$ cat config.mk
export PLATFORM = ihp-sg13g2
export DESIGN_NAME = intersection_scheduler_flat
export DESIGN_NICKNAME = d
export VERILOG_FILES = /design/src/rtl/intersection_scheduler_if.sv /design/src/rtl/intersection_scheduler.sv /design/src/flat_wrapper.sv
export SDC_FILE = /design/constraint.sdc
export NUM_CORES = 1
export LEC_CHECK = 0
export ABC_AREA = 1
export BUFFER_PORTS_ARGS = -buffer_cell sg13g2_buf_2
export CELL_PAD_IN_SITES_DETAIL_PLACEMENT = 1
export CELL_PAD_IN_SITES_GLOBAL_PLACEMENT = 2
export CORE_UTILIZATION = 30
export CTS_CLUSTER_DIAMETER = 80
export DETAILED_ROUTE_END_ITERATION = 8
export PLACE_DENSITY = 0.83
export SYNTH_ARGS = -nofsm -noshare
export SYNTH_HDL_FRONTEND = slang
export SYNTH_SLANG_ARGS = --single-unit
$ cat constraint.sdc
create_clock -name clk -period 1.24 [get_ports clk]
set_input_delay 0.186 -clock clk [delete_from_list [all_inputs] [get_ports clk]]
set_output_delay 0.186 -clock clk [all_outputs]
set_load 0.02 [all_outputs]
$ cat src/rtl/intersection_scheduler_if.sv
`default_nettype none
// ============================================================================
// Module : intersection_scheduler_if
// Brief  : Vehicle/pedestrian requests and lamp outputs of the scheduler.
// Rev    : 1.0  initial release
// ============================================================================
interface intersection_scheduler_if;
    logic       ns_req;
    logic       ew_req;
    logic       ped_req;
    logic       ns_red;
    logic       ns_yellow;
    logic       ns_green;
    logic       ew_red;
    logic       ew_yellow;
    logic       ew_green;
    logic       walk;
    logic       ped_pending;
    logic [7:0] phase_timer;

    modport master (
        output ns_req, ew_req, ped_req,
        input  ns_red, ns_yellow, ns_green, ew_red, ew_yellow, ew_green,
        input  walk, ped_pending, phase_timer
    );

    modport slave (
        input  ns_req, ew_req, ped_req,
        output ns_red, ns_yellow, ns_green, ew_red, ew_yellow, ew_green,
        output walk, ped_pending, phase_timer
    );
endinterface
`default_nettype wire

$ cat src/rtl/intersection_scheduler.sv
`default_nettype none
// ============================================================================
// Module : intersection_scheduler
// Brief  : Actuated NS/EW intersection phase sequencer with all-red clearance
//          and optional pedestrian walk phase (macro INTERSECTION_PED_EN).
// Rev    : 1.0  initial release
// ============================================================================
module intersection_scheduler #(
    parameter int unsigned GREEN_MIN = 10,
    parameter int unsigned GREEN_MAX = 30,
    parameter int unsigned YELLOW_T  = 3,
    parameter int unsigned ALLRED_T  = 2,
    parameter int unsigned WALK_T    = 8
) (
    input  logic                     clk,
    input  logic                     rst,
    intersection_scheduler_if.slave  bus
);

    localparam logic [7:0] c_green_min_last = 8'(GREEN_MIN - 1);
    localparam logic [7:0] c_green_max_last = 8'(GREEN_MAX - 1);
    localparam logic [7:0] c_yellow_last    = 8'(YELLOW_T - 1);
    localparam logic [7:0] c_allred_last    = 8'(ALLRED_T - 1);
    localparam logic [7:0] c_walk_last      = 8'(WALK_T - 1);

    typedef enum logic [2:0] {
        ST_ALLRED    = 3'd0,
        ST_NS_GREEN  = 3'd1,
        ST_NS_YELLOW = 3'd2,
        ST_EW_GREEN  = 3'd3,
        ST_EW_YELLOW = 3'd4,
        ST_PED_WALK  = 3'd5
    } state_t;

    state_t     r_state;
    state_t     w_state_next;
    logic [7:0] r_timer;
    logic       r_next_dir;
    logic       w_next_dir_next;
    logic       w_ped_pending;

    always_ff @(posedge clk or posedge rst) begin
        if (rst) begin
            r_state    <= ST_ALLRED;
            r_next_dir <= 1'b0;
        end else begin
            r_state    <= w_state_next;
            r_next_dir <= w_next_dir_next;
        end
    end

    // Elapsed cycles in the current state; restarts on every transition.
    always_ff @(posedge clk or posedge rst) begin
        if (rst) begin
            r_timer <= 8'd0;
        end else if (w_state_next != r_state) begin
            r_timer <= 8'd0;
        end else if (r_timer != 8'hFF) begin
            r_timer <= r_timer + 8'd1;
        end
    end

    always_comb begin
        w_state_next    = r_state;
        w_next_dir_next = r_next_dir;
        case (r_state)
            ST_ALLRED: begin
                if (r_timer == c_allred_last) begin
                    if (w_ped_pending)   w_state_next = ST_PED_WALK;
                    else if (r_next_dir) w_state_next = ST_EW_GREEN;
                    else                 w_state_next = ST_NS_GREEN;
                end
            end
            ST_NS_GREEN: begin
                if ((r_timer >= c_green_min_last) &&
                    (bus.ew_req || w_ped_pending) &&
                    (!bus.ns_req || (r_timer >= c_green_max_last)))
                    w_state_next = ST_NS_YELLOW;
            end
            ST_NS_YELLOW: begin
                if (r_timer == c_yellow_last) begin
                    w_state_next    = ST_ALLRED;
                    w_next_dir_next = 1'b1;
                end
            end
            ST_EW_GREEN: begin
                if ((r_timer >= c_green_min_last) &&
                    (bus.ns_req || w_ped_pending) &&
                    (!bus.ew_req || (r_timer >= c_green_max_last)))
                    w_state_next = ST_EW_YELLOW;
            end
            ST_EW_YELLOW: begin
                if (r_timer == c_yellow_last) begin
                    w_state_next    = ST_ALLRED;
                    w_next_dir_next = 1'b0;
                end
            end
            // Walk returns to all-red with next_dir untouched, resuming rotation.
            ST_PED_WALK: begin
                if (r_timer == c_walk_last)
                    w_state_next = ST_ALLRED;
            end
            default: w_state_next = ST_ALLRED;
        endcase
    end

`ifdef INTERSECTION_PED_EN
    logic r_ped_pending;
    logic w_ped_clear;

    assign w_ped_clear = (w_state_next == ST_PED_WALK) && (r_state != ST_PED_WALK);

    // A new press wins over the clear on the edge that enters the walk.
    always_ff @(posedge clk or posedge rst) begin
        if (rst)               r_ped_pending <= 1'b0;
        else if (bus.ped_req)  r_ped_pending <= 1'b1;
        else if (w_ped_clear)  r_ped_pending <= 1'b0;
    end

    assign w_ped_pending   = r_ped_pending;
    assign bus.ped_pending = r_ped_pending;
    assign bus.walk        = (r_state == ST_PED_WALK);
`else
    logic w_unused_ped_req;

    assign w_unused_ped_req = bus.ped_req;
    assign w_ped_pending    = 1'b0;
    assign bus.ped_pending  = 1'b0;
    assign bus.walk         = 1'b0;
`endif

    assign bus.ns_green    = (r_state == ST_NS_GREEN);
    assign bus.ns_yellow   = (r_state == ST_NS_YELLOW);
    assign bus.ns_red      = !((r_state == ST_NS_GREEN) || (r_state == ST_NS_YELLOW));
    assign bus.ew_green    = (r_state == ST_EW_GREEN);
    assign bus.ew_yellow   = (r_state == ST_EW_YELLOW);
    assign bus.ew_red      = !((r_state == ST_EW_GREEN) || (r_state == ST_EW_YELLOW));
    assign bus.phase_timer = r_timer;

endmodule
`default_nettype wire

$ cat src/flat_wrapper.sv
// flat-port wrapper written by rule: the top's interface ports become plain ports
module intersection_scheduler_flat 
#(
    parameter int unsigned GREEN_MIN = 10,
    parameter int unsigned GREEN_MAX = 30,
    parameter int unsigned YELLOW_T  = 3,
    parameter int unsigned ALLRED_T  = 2,
    parameter int unsigned WALK_T    = 8
)
  (clk, rst, bus_ns_req, bus_ew_req, bus_ped_req, bus_ns_red, bus_ns_yellow, bus_ns_green, bus_ew_red, bus_ew_yellow, bus_ew_green, bus_walk, bus_ped_pending, bus_phase_timer);
  intersection_scheduler_if bus_i ();
  input  logic clk;
  input  logic rst;
  input wire logic [$bits(bus_i.ns_req)-1:0] bus_ns_req;
  input wire logic [$bits(bus_i.ew_req)-1:0] bus_ew_req;
  input wire logic [$bits(bus_i.ped_req)-1:0] bus_ped_req;
  output wire logic [$bits(bus_i.ns_red)-1:0] bus_ns_red;
  output wire logic [$bits(bus_i.ns_yellow)-1:0] bus_ns_yellow;
  output wire logic [$bits(bus_i.ns_green)-1:0] bus_ns_green;
  output wire logic [$bits(bus_i.ew_red)-1:0] bus_ew_red;
  output wire logic [$bits(bus_i.ew_yellow)-1:0] bus_ew_yellow;
  output wire logic [$bits(bus_i.ew_green)-1:0] bus_ew_green;
  output wire logic [$bits(bus_i.walk)-1:0] bus_walk;
  output wire logic [$bits(bus_i.ped_pending)-1:0] bus_ped_pending;
  output wire logic [$bits(bus_i.phase_timer)-1:0] bus_phase_timer;
  assign bus_i.ns_req = bus_ns_req;
  assign bus_i.ew_req = bus_ew_req;
  assign bus_i.ped_req = bus_ped_req;
  assign bus_ns_red = bus_i.ns_red;
  assign bus_ns_yellow = bus_i.ns_yellow;
  assign bus_ns_green = bus_i.ns_green;
  assign bus_ew_red = bus_i.ew_red;
  assign bus_ew_yellow = bus_i.ew_yellow;
  assign bus_ew_green = bus_i.ew_green;
  assign bus_walk = bus_i.walk;
  assign bus_ped_pending = bus_i.ped_pending;
  assign bus_phase_timer = bus_i.phase_timer;
  intersection_scheduler #(.GREEN_MIN(GREEN_MIN), .GREEN_MAX(GREEN_MAX), .YELLOW_T(YELLOW_T), .ALLRED_T(ALLRED_T), .WALK_T(WALK_T)) u_core (.clk(clk), .rst(rst), .bus(bus_i));
endmodule
$ cat ihp-sg13g2_excerpts/config.mk
# From ihp-sg13g2/config.mk (excerpt)
# The design's config.mk overrides what is set with ?=.
export DONT_USE_CELLS += \
sg13g2_lgcp_1 \
sg13g2_sighold \
sg13g2_slgcp_1 \
sg13g2_dfrbp_2
export MIN_ROUTING_LAYER    ?= Metal2
export MAX_ROUTING_LAYER    ?= Metal5
$ cat ihp-sg13g2_excerpts/tech.lef
# From ihp-sg13g2/lef/sg13g2_tech.lef (excerpt)
LAYER Metal1
  TYPE ROUTING ;
  DIRECTION HORIZONTAL ;
  PITCH 0.42 ;
  WIDTH 0.16 ;
END Metal1
LAYER Metal2
  TYPE ROUTING ;
  DIRECTION VERTICAL ;
  PITCH 0.48 ;
  WIDTH 0.20 ;
END Metal2
LAYER Metal3
  TYPE ROUTING ;
  DIRECTION HORIZONTAL ;
  PITCH 0.42 ;
  WIDTH 0.20 ;
END Metal3
LAYER Metal4
  TYPE ROUTING ;
  DIRECTION VERTICAL ;
  PITCH 0.48 ;
  WIDTH 0.20 ;
END Metal4
LAYER Metal5
  TYPE ROUTING ;
  DIRECTION HORIZONTAL ;
  PITCH 0.42 ;
  WIDTH 0.20 ;
END Metal5
# From ihp-sg13g2/lef/sg13g2_stdcell.lef (excerpt)
SITE CoreSite
  CLASS CORE ;
  SIZE 0.48 BY 3.78 ;
END CoreSite
$ cat ihp-sg13g2_excerpts/setRC.tcl
# From ihp-sg13g2/setRC.tcl (excerpt)
# kohm/um and pF/um, for estimates until the routed wires are extracted.
set_layer_rc -layer Metal2 -resistance 2.53519E-03 -capacitance 1.69121E-04
set_layer_rc -layer Metal3 -resistance 1.54329E-03 -capacitance 1.82832E-04
set_layer_rc -layer Metal4 -resistance 6.31424E-04 -capacitance 1.66454E-04
set_layer_rc -layer Metal5 -resistance 6.84051E-04 -capacitance 8.57431E-05
set_wire_rc -signal -resistance 2.07259E-03 -capacitance 1.73072E-04
set_wire_rc -clock -resistance 2.48603E-03 -capacitance 1.44812E-04
$ cat ihp-sg13g2_excerpts/cells.lib
/* Parts of the Liberty data used for synthesis and timing (excerpt, values as in the source).
   Cells: for some kinds of gate, the type with the most total area after synthesis of run 1. Some
   cells of the worst setup path after synthesis of run 1 are included. Delay tables are given for
   some arcs of that path. Other cells, attributes and tables are omitted. */
/* ihp-sg13g2/lib/sg13g2_stdcell_typ_1p20V_25C.lib */
library (sg13g2_stdcell_typ_1p20V_25C) {
  delay_model : table_lookup;
  capacitive_load_unit (1,pf);
  leakage_power_unit : "1pW";
  time_unit : "1ns";
  voltage_unit : "1V";
  nom_temperature : 25;
  nom_voltage : 1.2;
  operating_conditions (sg13g2_stdcell_typ_1p20V_25C) {
    process : 1;
    temperature : 25;
    voltage : 1.2;
  }
  lu_table_template (TIMING_DELAY_7x7ds1) {
    variable_1 : input_net_transition;
    variable_2 : total_output_net_capacitance;
  }
  cell (sg13g2_dfrbpq_1) {
    area : 48.9888;
    cell_leakage_power : 510.516;
    pin (Q) {
      direction : "output";
      function : "IQ";
      max_capacitance : 0.3;
    }
    pin (CLK) {
      direction : "input";
      capacitance : 0.00276968;
    }
    pin (D) {
      direction : "input";
      capacitance : 0.00141962;
    }
    pin (RESET_B) {
      direction : "input";
      capacitance : 0.00508666;
    }
    ff (IQ,IQN) {
      clear : "RESET_B'";
      clocked_on : "CLK";
      next_state : "D";
    }
  }
  cell (sg13g2_nand2_1) {
    area : 7.2576;
    cell_leakage_power : 81.2456;
    pin (Y) {
      direction : "output";
      function : "!(A*B)";
      max_capacitance : 0.3;
    }
    pin (A) {
      direction : "input";
      capacitance : 0.00288593;
    }
    pin (B) {
      direction : "input";
      capacitance : 0.00297812;
    }
  }
  cell (sg13g2_nand3_1) {
    area : 9.072;
    pin (Y) {
      direction : "output";
      function : "!(A*B*C)";
      max_capacitance : 0.3;
      timing () {
        related_pin : "A";
        timing_sense : negative_unate;
        timing_type : combinational;
        cell_fall (TIMING_DELAY_7x7ds1) {
          index_1 ("0.0186, 0.0966, 0.174, 0.3294, 0.6408, 1.263, 2.5074");
          index_2 ("0.001, 0.0234, 0.039, 0.0648, 0.108, 0.18, 0.3");
          values ( \
            "0.0439296, 0.180243, 0.273306, 0.426913, 0.684112, 1.11264, 1.82685", \
            "0.0694206, 0.217081, 0.310674, 0.464647, 0.722055, 1.15111, 1.86538", \
            "0.0856332, 0.252329, 0.347774, 0.502035, 0.759518, 1.18809, 1.90242", \
            "0.108146, 0.311207, 0.416124, 0.575859, 0.834069, 1.2623, 1.97746", \
            "0.140848, 0.401689, 0.527262, 0.708536, 0.98259, 1.41476, 2.12781", \
            "0.187646, 0.531913, 0.692326, 0.915855, 1.23504, 1.70455, 2.43509", \
            "0.254861, 0.712685, 0.926169, 1.21319, 1.61689, 2.17871, 2.99382" \
          );
        }
      }
    }
    pin (A) {
      direction : "input";
      capacitance : 0.00287977;
    }
    pin (B) {
      direction : "input";
      capacitance : 0.00300949;
    }
    pin (C) {
      direction : "input";
      capacitance : 0.00297917;
    }
  }
  cell (sg13g2_nor3_1) {
    area : 9.072;
    cell_leakage_power : 95.0841;
    pin (Y) {
      direction : "output";
      function : "!(A+B+C)";
      max_capacitance : 0.3;
      timing () {
        related_pin : "A";
        timing_sense : negative_unate;
        timing_type : combinational;
        cell_fall (TIMING_DELAY_7x7ds1) {
          index_1 ("0.0186, 0.0966, 0.174, 0.3294, 0.6408, 1.263, 2.5074");
          index_2 ("0.001, 0.0234, 0.039, 0.0648, 0.108, 0.18, 0.3");
          values ( \
            "0.0278029, 0.0786997, 0.112268, 0.167292, 0.258999, 0.411497, 0.665395", \
            "0.0590057, 0.125673, 0.161481, 0.217407, 0.309087, 0.461483, 0.715203", \
            "0.0774816, 0.161785, 0.203353, 0.263944, 0.358093, 0.510699, 0.764345", \
            "0.102843, 0.216692, 0.26917, 0.342482, 0.448096, 0.60715, 0.861856", \
            "0.136892, 0.296937, 0.368279, 0.46441, 0.595926, 0.780998, 1.05418", \
            "0.17963, 0.408639, 0.510187, 0.642554, 0.821055, 1.05737, 1.38524", \
            "0.229591, 0.550907, 0.699447, 0.892119, 1.14014, 1.46802, 1.89721" \
          );
        }
      }
    }
    pin (A) {
      direction : "input";
      capacitance : 0.00301098;
    }
    pin (B) {
      direction : "input";
      capacitance : 0.00302226;
    }
    pin (C) {
      direction : "input";
      capacitance : 0.00289876;
    }
  }
}
# Yosys cells after proc, flatten, opt, wreduce, memory -nomap -nowiden
# Index checks and enable logic that the tools add are counted.
[totals] reg_bits=12 input_bits=5 out_inout_bits=16 wordCells=47
[op_classes] add_sub_neg=1 magnitude_cmp=2 eq_ne=12 n_mux=12 n_reduce_logical=17
[op_table] operator="8-bit 2-to-1 mux" n=2
[op_table] operator="3-bit 2-to-1 mux" n=5
[op_table] operator="3-bit one-hot mux with 5 select lines" n=1
[op_table] operator="8-bit by 1-bit adder with 8-bit output (second input constant)" n=1
[op_table] operator="8-bit by 1-bit == test with 1-bit output (second input constant)" n=1
[op_table] operator="8-bit by 2-bit == test with 1-bit output (second input constant)" n=1
[op_table] operator="8-bit by 3-bit == test with 1-bit output (second input constant)" n=1
[op_table] operator="8-bit by 4-bit greater-or-equal comparator with 1-bit output (second input constant)" n=1
[op_table] operator="8-bit by 5-bit greater-or-equal comparator with 1-bit output (second input constant)" n=1
[op_table] operator="8-bit != test (second input constant)" n=1
[op_table] operator="3-bit by 2-bit == test with 1-bit output (second input constant)" n=2
[op_table] operator="3-bit == test (second input constant)" n=2
[op_table] operator="1-bit logical AND" n=4
[op_table] operator="1-bit zero test" n=4
[op_table] operator="1-bit logical OR" n=4
[op_table] operator="2-bit by 1-bit != test with 1-bit output (second input constant)" n=2
[op_table] operator="2-bit nonzero test" n=2
[op_table] operator="3-bit by 1-bit == test with 1-bit output (second input constant)" n=1
[op_table] operator="3-bit zero test" n=1
[op_table] operator="3-bit != test" n=1
[op_table] operator="3-bit AND reduction" n=1
[op_table] operator="1-bit 2-to-1 mux" n=2
[op_table] operator="2-bit 2-to-1 mux" n=1
[op_table] operator="1-bit one-hot mux with 2 select lines" n=1
[op_table] operator="2-bit OR reduction" n=1

# Longest topological paths before layout
# Gate-level depths: netlist of run 1.
[logic_depth] word_depth=7 mapped_depth=11 ltp_nobuf=11

# Worst setup path before layout of run 1
# No wires, ideal clock.
[synth_path] path_kind="register -> register" startpoint="reg u_core.r_timer[7], in the netlist u_core.bus.phase_timer[7]" endpoint="reg u_core.r_timer[1], in the netlist u_core.bus.phase_timer[1]" setup_ps=129 t_arrival_ps=971 t_required_ps=1111 slack_ps=140 path_stages_with_launch=9 n_path_buf=0 synth_period_minus_slack_ps=1100 cell_sequence="dfrbpq_1 -> nor2_2 -> nand3_1 -> nor2_2 -> nand3_1 -> nand2_2 -> nand2_2 -> nor3_2 -> nor3_1"
[synth_via] elab_chain_cells=7 elab_cells_between_ends=21 classes_between="order compare (2); eq/ne (5); mux (7); reduce/logical (7)"
[synth_rtl] element="from (decl)" line="intersection_scheduler.sv:37" rtl="logic [7:0] r_timer;"
[synth_rtl] element="from (signal assigned)" line="intersection_scheduler.sv:59" rtl="r_timer <= r_timer + 8'd1;"
[synth_rtl] element="8-bit by 4-bit greater-or-equal comparator with 1-bit output / 8-bit by 5-bit greater-or-equal comparator with 1-bit output (equally long branches)"
[synth_rtl] element="1-bit logical AND (tied with other cells)" line="intersection_scheduler.sv:75" rtl="if ((r_timer >= c_green_min_last) &&"
[synth_rtl] element="1-bit logical AND (on tied branches)" line="intersection_scheduler.sv:76, intersection_scheduler.sv:88"
[synth_rtl] element="3-bit 2-to-1 mux (on tied branches)" line="intersection_scheduler.sv:75, intersection_scheduler.sv:87"
[synth_rtl] element="3-bit one-hot mux with 5 select lines" line="intersection_scheduler.sv:66" rtl="case (r_state)"
[synth_rtl] element="3-bit != test" line="intersection_scheduler.sv:56" rtl="end else if (w_state_next != r_state) begin"
[synth_rtl] element="8-bit 2-to-1 mux / 2-bit nonzero test (equally long branches)"
# Parallel ways exist; a longest one is shown, timed or not.
# A chain may end at the register's enable or synchronous reset.

# Worst setup path in the final report of run 1
[layout_path] startpoint="reg u_core.r_timer[7], in the netlist u_core.bus.phase_timer[7]" endpoint="reg u_core.r_timer[7], in the netlist u_core.bus.phase_timer[7]"
# The elaborated chain is that of the path after synthesis.

# Use of the excerpt's cells after synthesis of run 1
[synth_cells_by_type] cell_type="dfrbpq_1" n=12 area_um2=587.9
[synth_cells_by_type] cell_type="nor3_1" n=14 area_um2=127.0
[synth_cells_by_type] cell_type="nand2_1" n=17 area_um2=123.4
[synth_cells_by_type] cell_type="nand3_1" n=11 area_um2=99.8
[synth_cells_by_type] cell_type="other types (13)" n=56 area_um2=444.5
[synth_cells_by_type] cell_type="total" n=110 area_um2=1382.6

# Cell delays on the worst setup path before layout of run 1
# No wires, ideal clock.
[synth_path_start] path_kind="register -> register" launch_clock_arrival_ns=0.0000
[synth_arcs] cell_type="dfrbpq_1" pins="CLK->Q" edges="rise->fall" in_slew_ns=0.0000 fanout=5 load_pF=0.0377 arc_delay_ns=0.2318 t_out_ns=0.2318
[synth_arcs] cell_type="nor2_2" pins="A->Y" edges="fall->rise" in_slew_ns=0.1211 fanout=2 load_pF=0.0058 arc_delay_ns=0.0833 t_out_ns=0.3151
[synth_arcs] cell_type="nand3_1" pins="A->Y" edges="rise->fall" in_slew_ns=0.0555 fanout=3 load_pF=0.0114 arc_delay_ns=0.1214 t_out_ns=0.4365
[synth_arcs] cell_type="nor2_2" pins="B->Y" edges="fall->rise" in_slew_ns=0.1199 fanout=2 load_pF=0.0056 arc_delay_ns=0.0727 t_out_ns=0.5093
[synth_arcs] cell_type="nand3_1" pins="A->Y" edges="rise->fall" in_slew_ns=0.0590 fanout=3 load_pF=0.0112 arc_delay_ns=0.1216 t_out_ns=0.6309
[synth_arcs] cell_type="nand2_2" pins="A->Y" edges="fall->rise" in_slew_ns=0.1189 fanout=2 load_pF=0.0088 arc_delay_ns=0.0581 t_out_ns=0.6890
[synth_arcs] cell_type="nand2_2" pins="A->Y" edges="rise->fall" in_slew_ns=0.0486 fanout=1 load_pF=0.0054 arc_delay_ns=0.0462 t_out_ns=0.7352
[synth_arcs] cell_type="nor3_2" pins="C->Y" edges="fall->rise" in_slew_ns=0.0342 fanout=8 load_pF=0.0238 arc_delay_ns=0.1547 t_out_ns=0.8900
[synth_arcs] cell_type="nor3_1" pins="A->Y" edges="rise->fall" in_slew_ns=0.1850 fanout=1 load_pF=0.0014 arc_delay_ns=0.0809 t_out_ns=0.9709
[synth_capture] t_arrival_ns=0.9709 t_required_ns=1.1109 slack_ns=0.1400

==> metrics.txt, run 1 <==
outcome completed; Die Width around 100 um; CP max stage delay approximately 0.2 ns; slowest CP cell dfrbpq_2; GPL Wtd Cong 0.453; combinational share of power a little under half; sequential share of power between 40% and 50%; Static Leak between 100 and 150 nW; Crit. Startpoint u_core.bus.phase_timer[7]$_DFFE_PP0P_; Least-Margin Pin Slew 0.279 ns; final wirelength approximately 3200 um; wire length of the first global-routing pass 4940 um; terminus of the critical flop-to-flop path u_core.bus.phase_timer[7]$_DFFE_PP0P_; top cells by area, synth dfrbpq_1, nor3_1, nand2_1; initial antenna violation count 0; Die Ht about 100 um; Finished Cell Area about 1800 um2; largest net degree at the start of global routing 9; # Max-Cap Violations 0; top-area cell type share of the netlist area between 40 and 50%; Register-to-Register Path Depth 11; fmax around 840 MHz; RR Startpoint u_core.bus.phase_timer[7]$_DFFE_PP0P_; DR WL/cell 21.6 um; Crit path required time approximately 1.3 ns; Antenna Nets Post-Route 0; CTS Buf Count 3; Tap Count 0; count leader, synth inv_1; flop and latch count out of synthesis 12; Slew headroom between 80% and 90%; number of global-route vias before repair 816; Detailed Routing Iterations Pass 1 4; Vias 793; share of layout cells above drive strength 1 31.5%; Worst Clk Skew between 0.006 and 0.007 ns; DR iter-0 viols 28; Post-Synthesis Cells 110; CTS tree built; HPWL after DPL 2530 um; fin crit period roughly 1.2 ns; vias per cell 5.32; Post-Syn Area per Cell 12.6 um2; Residual DRC 0; FILL cells 335; CTS H-Tree Depth 1; Post-Place Cell Area between 1500 and 2000 um2; sequential-to-total area share from yosys stat ~43%; Setup CP Type flip-flop to flip-flop; RSZ-0062 raised after global routing yes; Mapped Area roughly 1400 um2; Worst R2R Setup Slack 0.05 ns; Final Hold Viols 0; root buffer cell buf_2; CP Launch Type flip-flop; Tot GR Track Use ~4.2%; # diodes 0; worst-skew pair later-pin latency 0.17 ns; worst hold path endpoint u_core.r_next_dir$_DFFE_PP0P_; Distinct cells, synth 17; CP arrival approximately 1.3 ns; switch share a little over a third; largest area contributor in the netlist dfrbpq_1; Util after Layout 41.8%; Core Region about 4300 um2; Congestion Overflow GR 0; full die area between 10000 and 15000 um2; hold_sp u_core.r_next_dir$_DFFE_PP0P_; Worst VDD drop 7.38 mV; clock buffer depth 2; worst hold path class flip-flop to flip-flop; CTS sink count 12; I/O pin total 21; max-fanout violation count 0; Initial Utilization roughly 32%; Layout Nets about 160; Worst setup EP type flip-flop; internal power roughly 0.0011 W; clock network fraction of design power under 10%; Main synth FF type dfrbpq_1; switching power a little over 0.0006 W; worst path cell trace nor2_2 > nand3_1 > buf_2 > nor2_2 > nand3_1 > buf_4 > nand2_2 > nand2_2 > nor3_2 > buf_8 > nor3_1; P&R area growth vs syn 30.4%; Worst Hold Depth 2; commonest cells in the netlist inv_1, nand2_1, nor3_1; Site Rows 17; synth warn 1; # setup viols final 0; final hold slack 0.297 ns; PwrDens 935 nW/um2; CTS clk-pin slew, worst paths 0.07 ns; worst-path fanout max 8; Final Slew Violations 0; fin crit share between 90% and 100%; PortBufs 17
-- power by group through the flow --
stage | Combinational [W] | Clock, W | Sequential [W]
2_1_floorplan | 0.000378 | 0 | 0.000794
3_3_place_gp | 0.000641 | 0 | 0.000775
3_5_place_dp | 0.000656 | 0 | 0.000779
4_1_cts | 0.000666 | 0.000133 | 0.000768
5_1_grt | 0.000879 | 0.000149 | 0.000788
6_report | 0.000784 | 0.000129 | 0.000774
-- registers in the layout (all words and copies together), names as in the netlist --
signal                  count
u_core.r_state              3
u_core.bus.phase_timer      8
u_core.r_next_dir           1
-- layer usage --
| layer | track usage (%) | wire, um |
|---|---|---|
| Metal2 | 11.5 | 1850 |
| Metal3 | 6.17 | 1350 |
| Metal4 | 0 | 24 |
| Metal5 | 0 | 0 |
-- layout by cell type, fill, tap and decap left out --
cell type,netlist,layout
buf_1,2,15
a21oi_1,5,5
nand4_1,2,2
buf_2,0,22
o21ai_1,3,3
buf_4,0,1
nor3_1,14,9
a21o_1,1,1
tielo,1,2
nor3_2,1,6
dfrbpq_1,12,7
nand2_1,17,16
inv_2,0,1
nand2_2,5,6
nor2b_1,3,3
nand3_1,11,11
dfrbpq_2,0,5
nor2_1,10,8
inv_1,20,19
buf_8,0,2
nor2_2,2,4
xnor2_1,1,1
-- worst max-delay path by stage --
stage                                       endpoint  slack [ns]
4_1_cts        u_core.bus.phase_timer[5]$_DFFE_PP0P_        0.04
3_5_place_dp   u_core.bus.phase_timer[0]$_DFFE_PP0P_        0.01
6_report       u_core.bus.phase_timer[7]$_DFFE_PP0P_        0.05
5_1_grt                                   bus_ns_red       -0.05
3_3_place_gp   u_core.bus.phase_timer[5]$_DFFE_PP0P_        0.08
2_1_floorplan  u_core.bus.phase_timer[1]$_DFFE_PP0P_        0.14
-- logic make-up after synthesis --
logic type / synth area share, %
xor gates and xnor gates: 1.05
buffers and inverters: 8.92
other: 0.525
and+or+nand+nor: 40.8
AOI/OAI and AO/OA: 6.17
DFF: 42.5
-- layout make-up --
type                    instances  area, um2  share of cell area [%]
clock buffers                   3       27.2                    1.51
flip-flops and latches         12        597                    33.1
multi-input cells              75        711                    39.4
repair buffers                 37        343                    19.0
inverters                      20        111                    6.14
tie cells                       2       14.5                   0.805
-- timing repair --
item	in CTS	in global routing
endpoints found under the setup margin	6	10
gates resized for setup	0	15
hold endpoints to repair	0	0
hold buffers	0	0
setup buffers	1	10
pin swaps	0	3
-- worst max-delay path, delay by kind of cell, from the launching register on --
| kind | cells | cell delay, ns |
|---|---|---|
| buffers and inverters | 3 | 0.33 |
| AND/OR/NAND/NOR | 8 | 0.56 |
| flip-flops | 1 | 0.20 |
-- stage by stage --
stage	std cells	setup TNS (ns)	power, W	setup slack [ns]
after floorplan	111	0	0.00117	0.140
after global placement	135	0	0.00142	0.0809
after detailed placement	135	0	0.00143	0.0116
after CTS	139	0	0.00157	0.0375
after global routing	149	-0.460	0.00182	-0.0530
final	149	0	0.00169	0.0458
Power figures use the tool's default switching activity.
==> run 2, diff against run 1 <==
==> constraint.sdc (replaced) <==
create_clock -name clk -period 1.45 [get_ports clk]
set_input_delay 0.2175 -clock clk [delete_from_list [all_inputs] [get_ports clk]]
set_output_delay 0.2175 -clock clk [all_outputs]
set_load 0.02 [all_outputs]
==> run 2 against run 1 <==
Effect of this change: power shrank 24%; sequential cell count is the same; setup slack improved by 0.097 ns; die area stayed put; via count decreased by 5.5%; clock power shrank 16%; first-iteration DRC count rose by 3.6%; count of clock-buffer cells in the layout unchanged; sequential power is 16% lower; critical endpoint is now u_core.bus.phase_timer[5]$_DFFE_PP0P_.
==> metrics.txt, run 2 (synthesis gave the netlist of run 1 again) <==
CTS Buf Count 3; vias per cell between 5 and 6; post-CTS setup buffer count 0; P&R area growth vs syn 13.6%; clock buffer depth 2; Global Route Metal2 Usage 11.1%; Vias around 750; Least-Margin Pin Slew roughly 0.29 ns; fin crit share between 90% and 100%; Metal4 wire length approximately 34 um; DR iter-0 viols 29; Congestion Overflow GR 0; fin crit period about 1.3 ns; RR Startpoint u_core.bus.phase_timer[7]$_DFFE_PP0P_; final wirelength 2950 um; Tap Count 0; CTS clk-pin slew, worst paths roughly 0.070 ns; # diodes 0; Util after Layout a little over a third; wire length of the first global-routing pass about 5000 um; worst-path fanout max 8; Worst VDD drop just under 5 mV; final hold slack about 0.32 ns; max FFs per register 8; # setup viols final 0; Site Rows 17; hold_sp u_core.r_next_dir$_DFFE_PP0P_; RSZ-0062 raised after global routing no; FILL cells roughly 340; Core Region ~4300 um2; Antenna Nets Post-Route 0; commonest cells after routing, fill and taps aside inv_1, buf_2, nand2_1, nor3_1, dfrbpq_1; initial antenna violation count 0; HPWL after DPL roughly 2500 um; Metal3 usage between 6 and 7%; Residual DRC 0; Hold Buf Count CTS 0; Layout Nets approximately 140; Setup TNS Final 0 ns; max-fanout violation count 0; # Max-Cap Violations 0; CTS H-Tree Depth 1; Most Crowded Layer GR Metal2; Setup CP Type flip-flop to flip-flop; Crit path required time approximately 1.5 ns; Final Hold Viols 0; outcome completed; Detailed Routing Iterations Pass 1 4; Crit. Startpoint u_core.bus.phase_timer[7]$_DFFE_PP0P_; PortBufs 17; CP Launch Type flip-flop; Final Slew Violations 0; Slew headroom roughly nine tenths; fmax between 700 and 800 MHz; CTS sink count 12; PwrDens about 810 nW/um2; Metal4 global-route usage 0%; CTS tree built; worst-skew pair later-pin latency 0.17 ns; I/O pin total 21; Worst setup EP type flip-flop; number of global-route vias before repair ~800; CTS resizes 0; Routed Metal2 length about 1600 um; GPL Wtd Cong 0.454; Tot GR Track Use about 4.2%; root buffer cell buf_2; Routed Metal3 length 1310 um; worst hold path class flip-flop to flip-flop; DR WL/cell 22.5 um; Worst Setup Slack post-DPL 0.151 ns; Worst Clk Skew 0.00345 ns; Die Width ~100 um; Static Leak roughly 160 nW; share of layout cells above drive strength 1 between 20% and 30%; worst setup margin between 0.1 and 0.15 ns; CP arrival ~1.4 ns; largest net degree at the start of global routing 9; Die Ht ~100 um; full die area roughly 11000 um2; Initial Utilization roughly 32%
[run 2: cell types whose count changed in the layout (fill, tap and decap cells not counted), sizes merged]
cell / previous run / this run
buf: 40 / 22
[run 2: layout make-up]
type / instances / area [um2] / share of cell area (%)
flip-flops and latches: 12 / 588 / 37.4
multi-input cells: 75 / 664 / 42.3
tie cells: 2 / 14.5 / 0.924
clock buffers: 3 / 27.2 / 1.73
inverters: 20 / 109 / 6.93
repair buffers: 19 / 169 / 10.7
[run 2: power by group]
part / switching [W] / internal (W) / total, W
Sequential: 0.0000620 / 0.000591 / 0.000653
Clock: 0.0000659 / 0.0000415 / 0.000108
Combinational: 0.000338 / 0.000182 / 0.000520
[run 2: worst paths after layout]
kind / end / slack [ns] / depth (start not counted)
worst max register to register: u_core.bus.phase_timer[5]$_DFFE_PP0P_ / 0.14 / 8
worst max-delay path: u_core.bus.phase_timer[5]$_DFFE_PP0P_ / 0.14 / 8
min in group asynchronous: u_core.r_next_dir$_DFFE_PP0P_ / 0.33 / 2
worst min-delay path: u_core.r_next_dir$_DFFE_PP0P_ / 0.32 / 2
worst min register to register: u_core.r_next_dir$_DFFE_PP0P_ / 0.32 / 2
max in group asynchronous: u_core.bus.phase_timer[3]$_DFFE_PP0P_ / 0.81 / 3
[run 2: through the flow]
step,total power (W),std cells,instance area [um2]
after detailed placement,0.00119,128,1540
after global routing,0.00138,131,1570
final,0.00128,131,1570
after global placement,0.00118,128,1540
after floorplan,0.00100,111,1390
after CTS,0.00130,131,1570
[run 2: worst max-delay path: stages, from the launching register on]
cell and delay [ns]:
dfrbpq_1 0.24, nor2_2 0.08, nand3_1 0.15, nor2_2 0.08
nand3_1 0.16, nand2_2 0.08, nand2_2 0.05, nor3_2 0.23
nor3_1 0.11
[run 2: metal layers]
| layer | vias to the layer above | part of all wire [%] |
|---|---|---|
| Metal5 | - | 0 |
| Metal1 | 402 | - |
| Metal3 | 8 | 44 |
| Metal2 | 339 | 55 |
| Metal4 | 0 | 1.2 |
==> run 3, diff against run 2 <==
--- a/config.mk
+++ b/config.mk
@@ -5,14 +5,15 @@
 export SDC_FILE = /design/constraint.sdc
 export NUM_CORES = 1
 export LEC_CHECK = 0
-export ABC_AREA = 1
+export ABC_AREA = 0
 export BUFFER_PORTS_ARGS = -buffer_cell sg13g2_buf_2
 export CELL_PAD_IN_SITES_DETAIL_PLACEMENT = 1
 export CELL_PAD_IN_SITES_GLOBAL_PLACEMENT = 2
 export CORE_UTILIZATION = 30
 export CTS_CLUSTER_DIAMETER = 80
 export DETAILED_ROUTE_END_ITERATION = 8
-export PLACE_DENSITY = 0.83
+export PLACE_DENSITY = 0.79
+export SLEW_MARGIN = 10
 export SYNTH_ARGS = -nofsm -noshare
 export SYNTH_HDL_FRONTEND = slang
 export SYNTH_SLANG_ARGS = --single-unit
==> constraint.sdc (replaced) <==
create_clock -name clk -period 1.4 [get_ports clk]
set_input_delay 0.21 -clock clk [delete_from_list [all_inputs] [get_ports clk]]
set_output_delay 0.21 -clock clk [all_outputs]
set_load 0.02 [all_outputs]
==> run 3 against run 2 <==
Effect of this change: non-clock buffer count rose by 13; via count grew 19%; utilization is 1.9 points lower; global-route usage up 0.052 points; sequential share of layout area shrank 5.3 points; sequential power up 17%; die area increased by 13%; first-iteration DRC count grew 48%; cell area increased by 16%; critical path depth is 2 lower; critical path type unchanged; critical endpoint is now u_core.bus.phase_timer[7]$_DFFE_PP0P_.
==> metrics.txt, run 3 <==
Least-Margin Pin Slew around 0.28 ns; fin crit share ~90%; flop and latch count out of synthesis 12; CP arrival 1.29 ns; worst setup margin roughly 0.16 ns; CP Launch Type flip-flop; Initial Utilization ~31%; internal power between 0.001 and 0.0015 W; Layout Nets roughly 150; top cells by area, synth dfrbpq_1, and2_1, nor2_1; max FFs per register 8; Vias around 890; final wirelength about 3600 um; Main synth FF type dfrbpq_1; RSZ-0062 raised after global routing no; synth warn 1; Worst setup EP type flip-flop; outcome completed; switching power between 0.0006 and 0.0007 W; worst-path fanout max 7; P&R area growth vs syn 10.6%; Worst Clk Skew 0.000839 ns; Final Slew Violations 0; Worst Setup Slack post-DPL 0.161 ns; CTS Buf Count 3; Site Rows 19; clock network fraction of design power under 10%; Die Ht roughly 110 um; commonest cells in the netlist and2_1, nor2_1, dfrbpq_1; Slew headroom 88.8%; Post-Syn Area per Cell 13.9 um2; HPWL after DPL slightly above 3000 um; Detailed Routing Iterations Pass 1 4; Antenna Nets Post-Route 0; Final Hold Viols 0; combinational share of power a little under half; max-fanout violation count 0; Crit path required time 1.45 ns; top-area cell type share of the netlist area approximately 36%; Mapped Area approximately 1700 um2; full die area ~12000 um2; CTS clk-pin slew, worst paths about 0.04 ns; CTS H-Tree Depth 1; CTS sink count 12; Static Leak 210 nW; worst-skew pair later-pin latency 0.17 ns; post-CTS setup buffer count 0; number of global-route vias before repair approximately 920; Tot GR Track Use about 4.2%; vias per cell roughly 6; clock buffer depth 2; sequential-to-total area share from yosys stat 35.6%; Hold Buf Count CTS 0; # Max-Cap Violations 0; Die Width roughly 110 um; Post-Synthesis Cells around 120; # setup viols final 0; FILL cells slightly above 400; largest area contributor in the netlist dfrbpq_1; fmax 808 MHz; Core Region between 5000 and 6000 um2; initial antenna violation count 0; sequential share of power 44.4%; DR WL/cell ~25 um; CTS tree built; Register-to-Register Path Depth 6; GPL Wtd Cong roughly 0.49; final hold slack between 0.2 and 0.3 ns; Residual DRC 0; Congestion Overflow GR 0; Setup CP Type flip-flop to flip-flop; PwrDens 943 nW/um2; Distinct cells, synth 32; commonest non-fill, non-tap cell in the layout buf_2; share of layout cells above drive strength 1 ~16%; commonest cells after routing, fill and taps aside buf_2, buf_1, and2_1, nor2_1, dfrbpq_1; Tap Count 0; fin crit period between 1 and 1.5 ns; Worst Hold Depth 2; switch share a little under two fifths; I/O pin total 21; # diodes 0; wire length of the first global-routing pass 5720 um; worst hold path class flip-flop to flip-flop; root buffer cell buf_4; DR iter-0 viols 43; Setup TNS Final 0 ns; largest net degree at the start of global routing 9; CTS resizes 0; PortBufs 17; Worst VDD drop between 6 and 7 mV
## run 3: power by group through the flow
stage / clock (W) / sequential [W] / combinational (W)
after CTS: 0.000152 / 0.000765 / 0.000819
after global placement: 0 / 0.000770 / 0.000791
after detailed placement: 0 / 0.000770 / 0.000815
final: 0.000147 / 0.000766 / 0.000813
after floorplan: 0 / 0.000762 / 0.000621
after global routing: 0.000162 / 0.000783 / 0.000904
## run 3: critical path: stages (launching register included)
cell and delay (ns):
dfrbpq_1 0.26, and3_1 0.13, o21ai_1 0.13, o21ai_1 0.09
a221oi_1 0.26, buf_1 0.16, nor2b_1 0.10
## run 3: metal layers
metal	global-route usage, %	part of all wire (%)	up-vias	wire length [um]
Metal4	0	1.2	0	45
Metal1	-	-	471	-
Metal3	6.74	44	10	1580
Metal5	0	0	-	0
Metal2	10.7	55	410	2000
## run 3: stage by stage
| stage | util (%) | cells | instance area [um2] | power (W) |
|---|---|---|---|---|
| 6_report | 34.4 | 146 | 1830 | 0.00173 |
| 5_1_grt | 34.4 | 146 | 1830 | 0.00185 |
| 4_1_cts | 34.4 | 146 | 1830 | 0.00174 |
| 3_5_place_dp | 33.6 | 143 | 1790 | 0.00159 |
| 3_3_place_gp | 33.6 | 143 | 1790 | 0.00156 |
| 2_1_floorplan | - | 120 | 1660 | 0.00138 |
## run 3: logic make-up after synthesis
family          after synthesis  synth area share, %
compound gates               25                 15.7
other cells                   1                0.439
buf+inv                      18                 11.3
xor+xnor                      1                0.878
simple gates                 62                 36.1
flops                        12                 35.6
## run 3: path summary, 6_finish.rpt
check	endpoint	slack [ns]	startpoint
min	u_core.r_next_dir$_DFFE_PP0P_	0.29	u_core.r_next_dir$_DFFE_PP0P_
max	u_core.bus.phase_timer[7]$_DFFE_PP0P_	0.16	u_core.r_state[0]$_DFF_PP0_
min reg2reg	u_core.r_next_dir$_DFFE_PP0P_	0.29	u_core.r_next_dir$_DFFE_PP0P_
min in group asynchronous	u_core.r_next_dir$_DFFE_PP0P_	0.32	rst
max in group asynchronous	u_core.bus.phase_timer[4]$_DFFE_PP0P_	0.79	rst
max reg2reg	u_core.bus.phase_timer[7]$_DFFE_PP0P_	0.16	u_core.r_state[0]$_DFF_PP0_
## run 3: cell type report
type,count,area [um2],area share [%]
tie cells,2,14.5,0.794
inverters,9,49.0,2.68
repair buffers,32,263,14.4
flip-flops and latches,12,588,32.1
multi-input cells,88,871,47.6
clock buffers,3,43.5,2.38
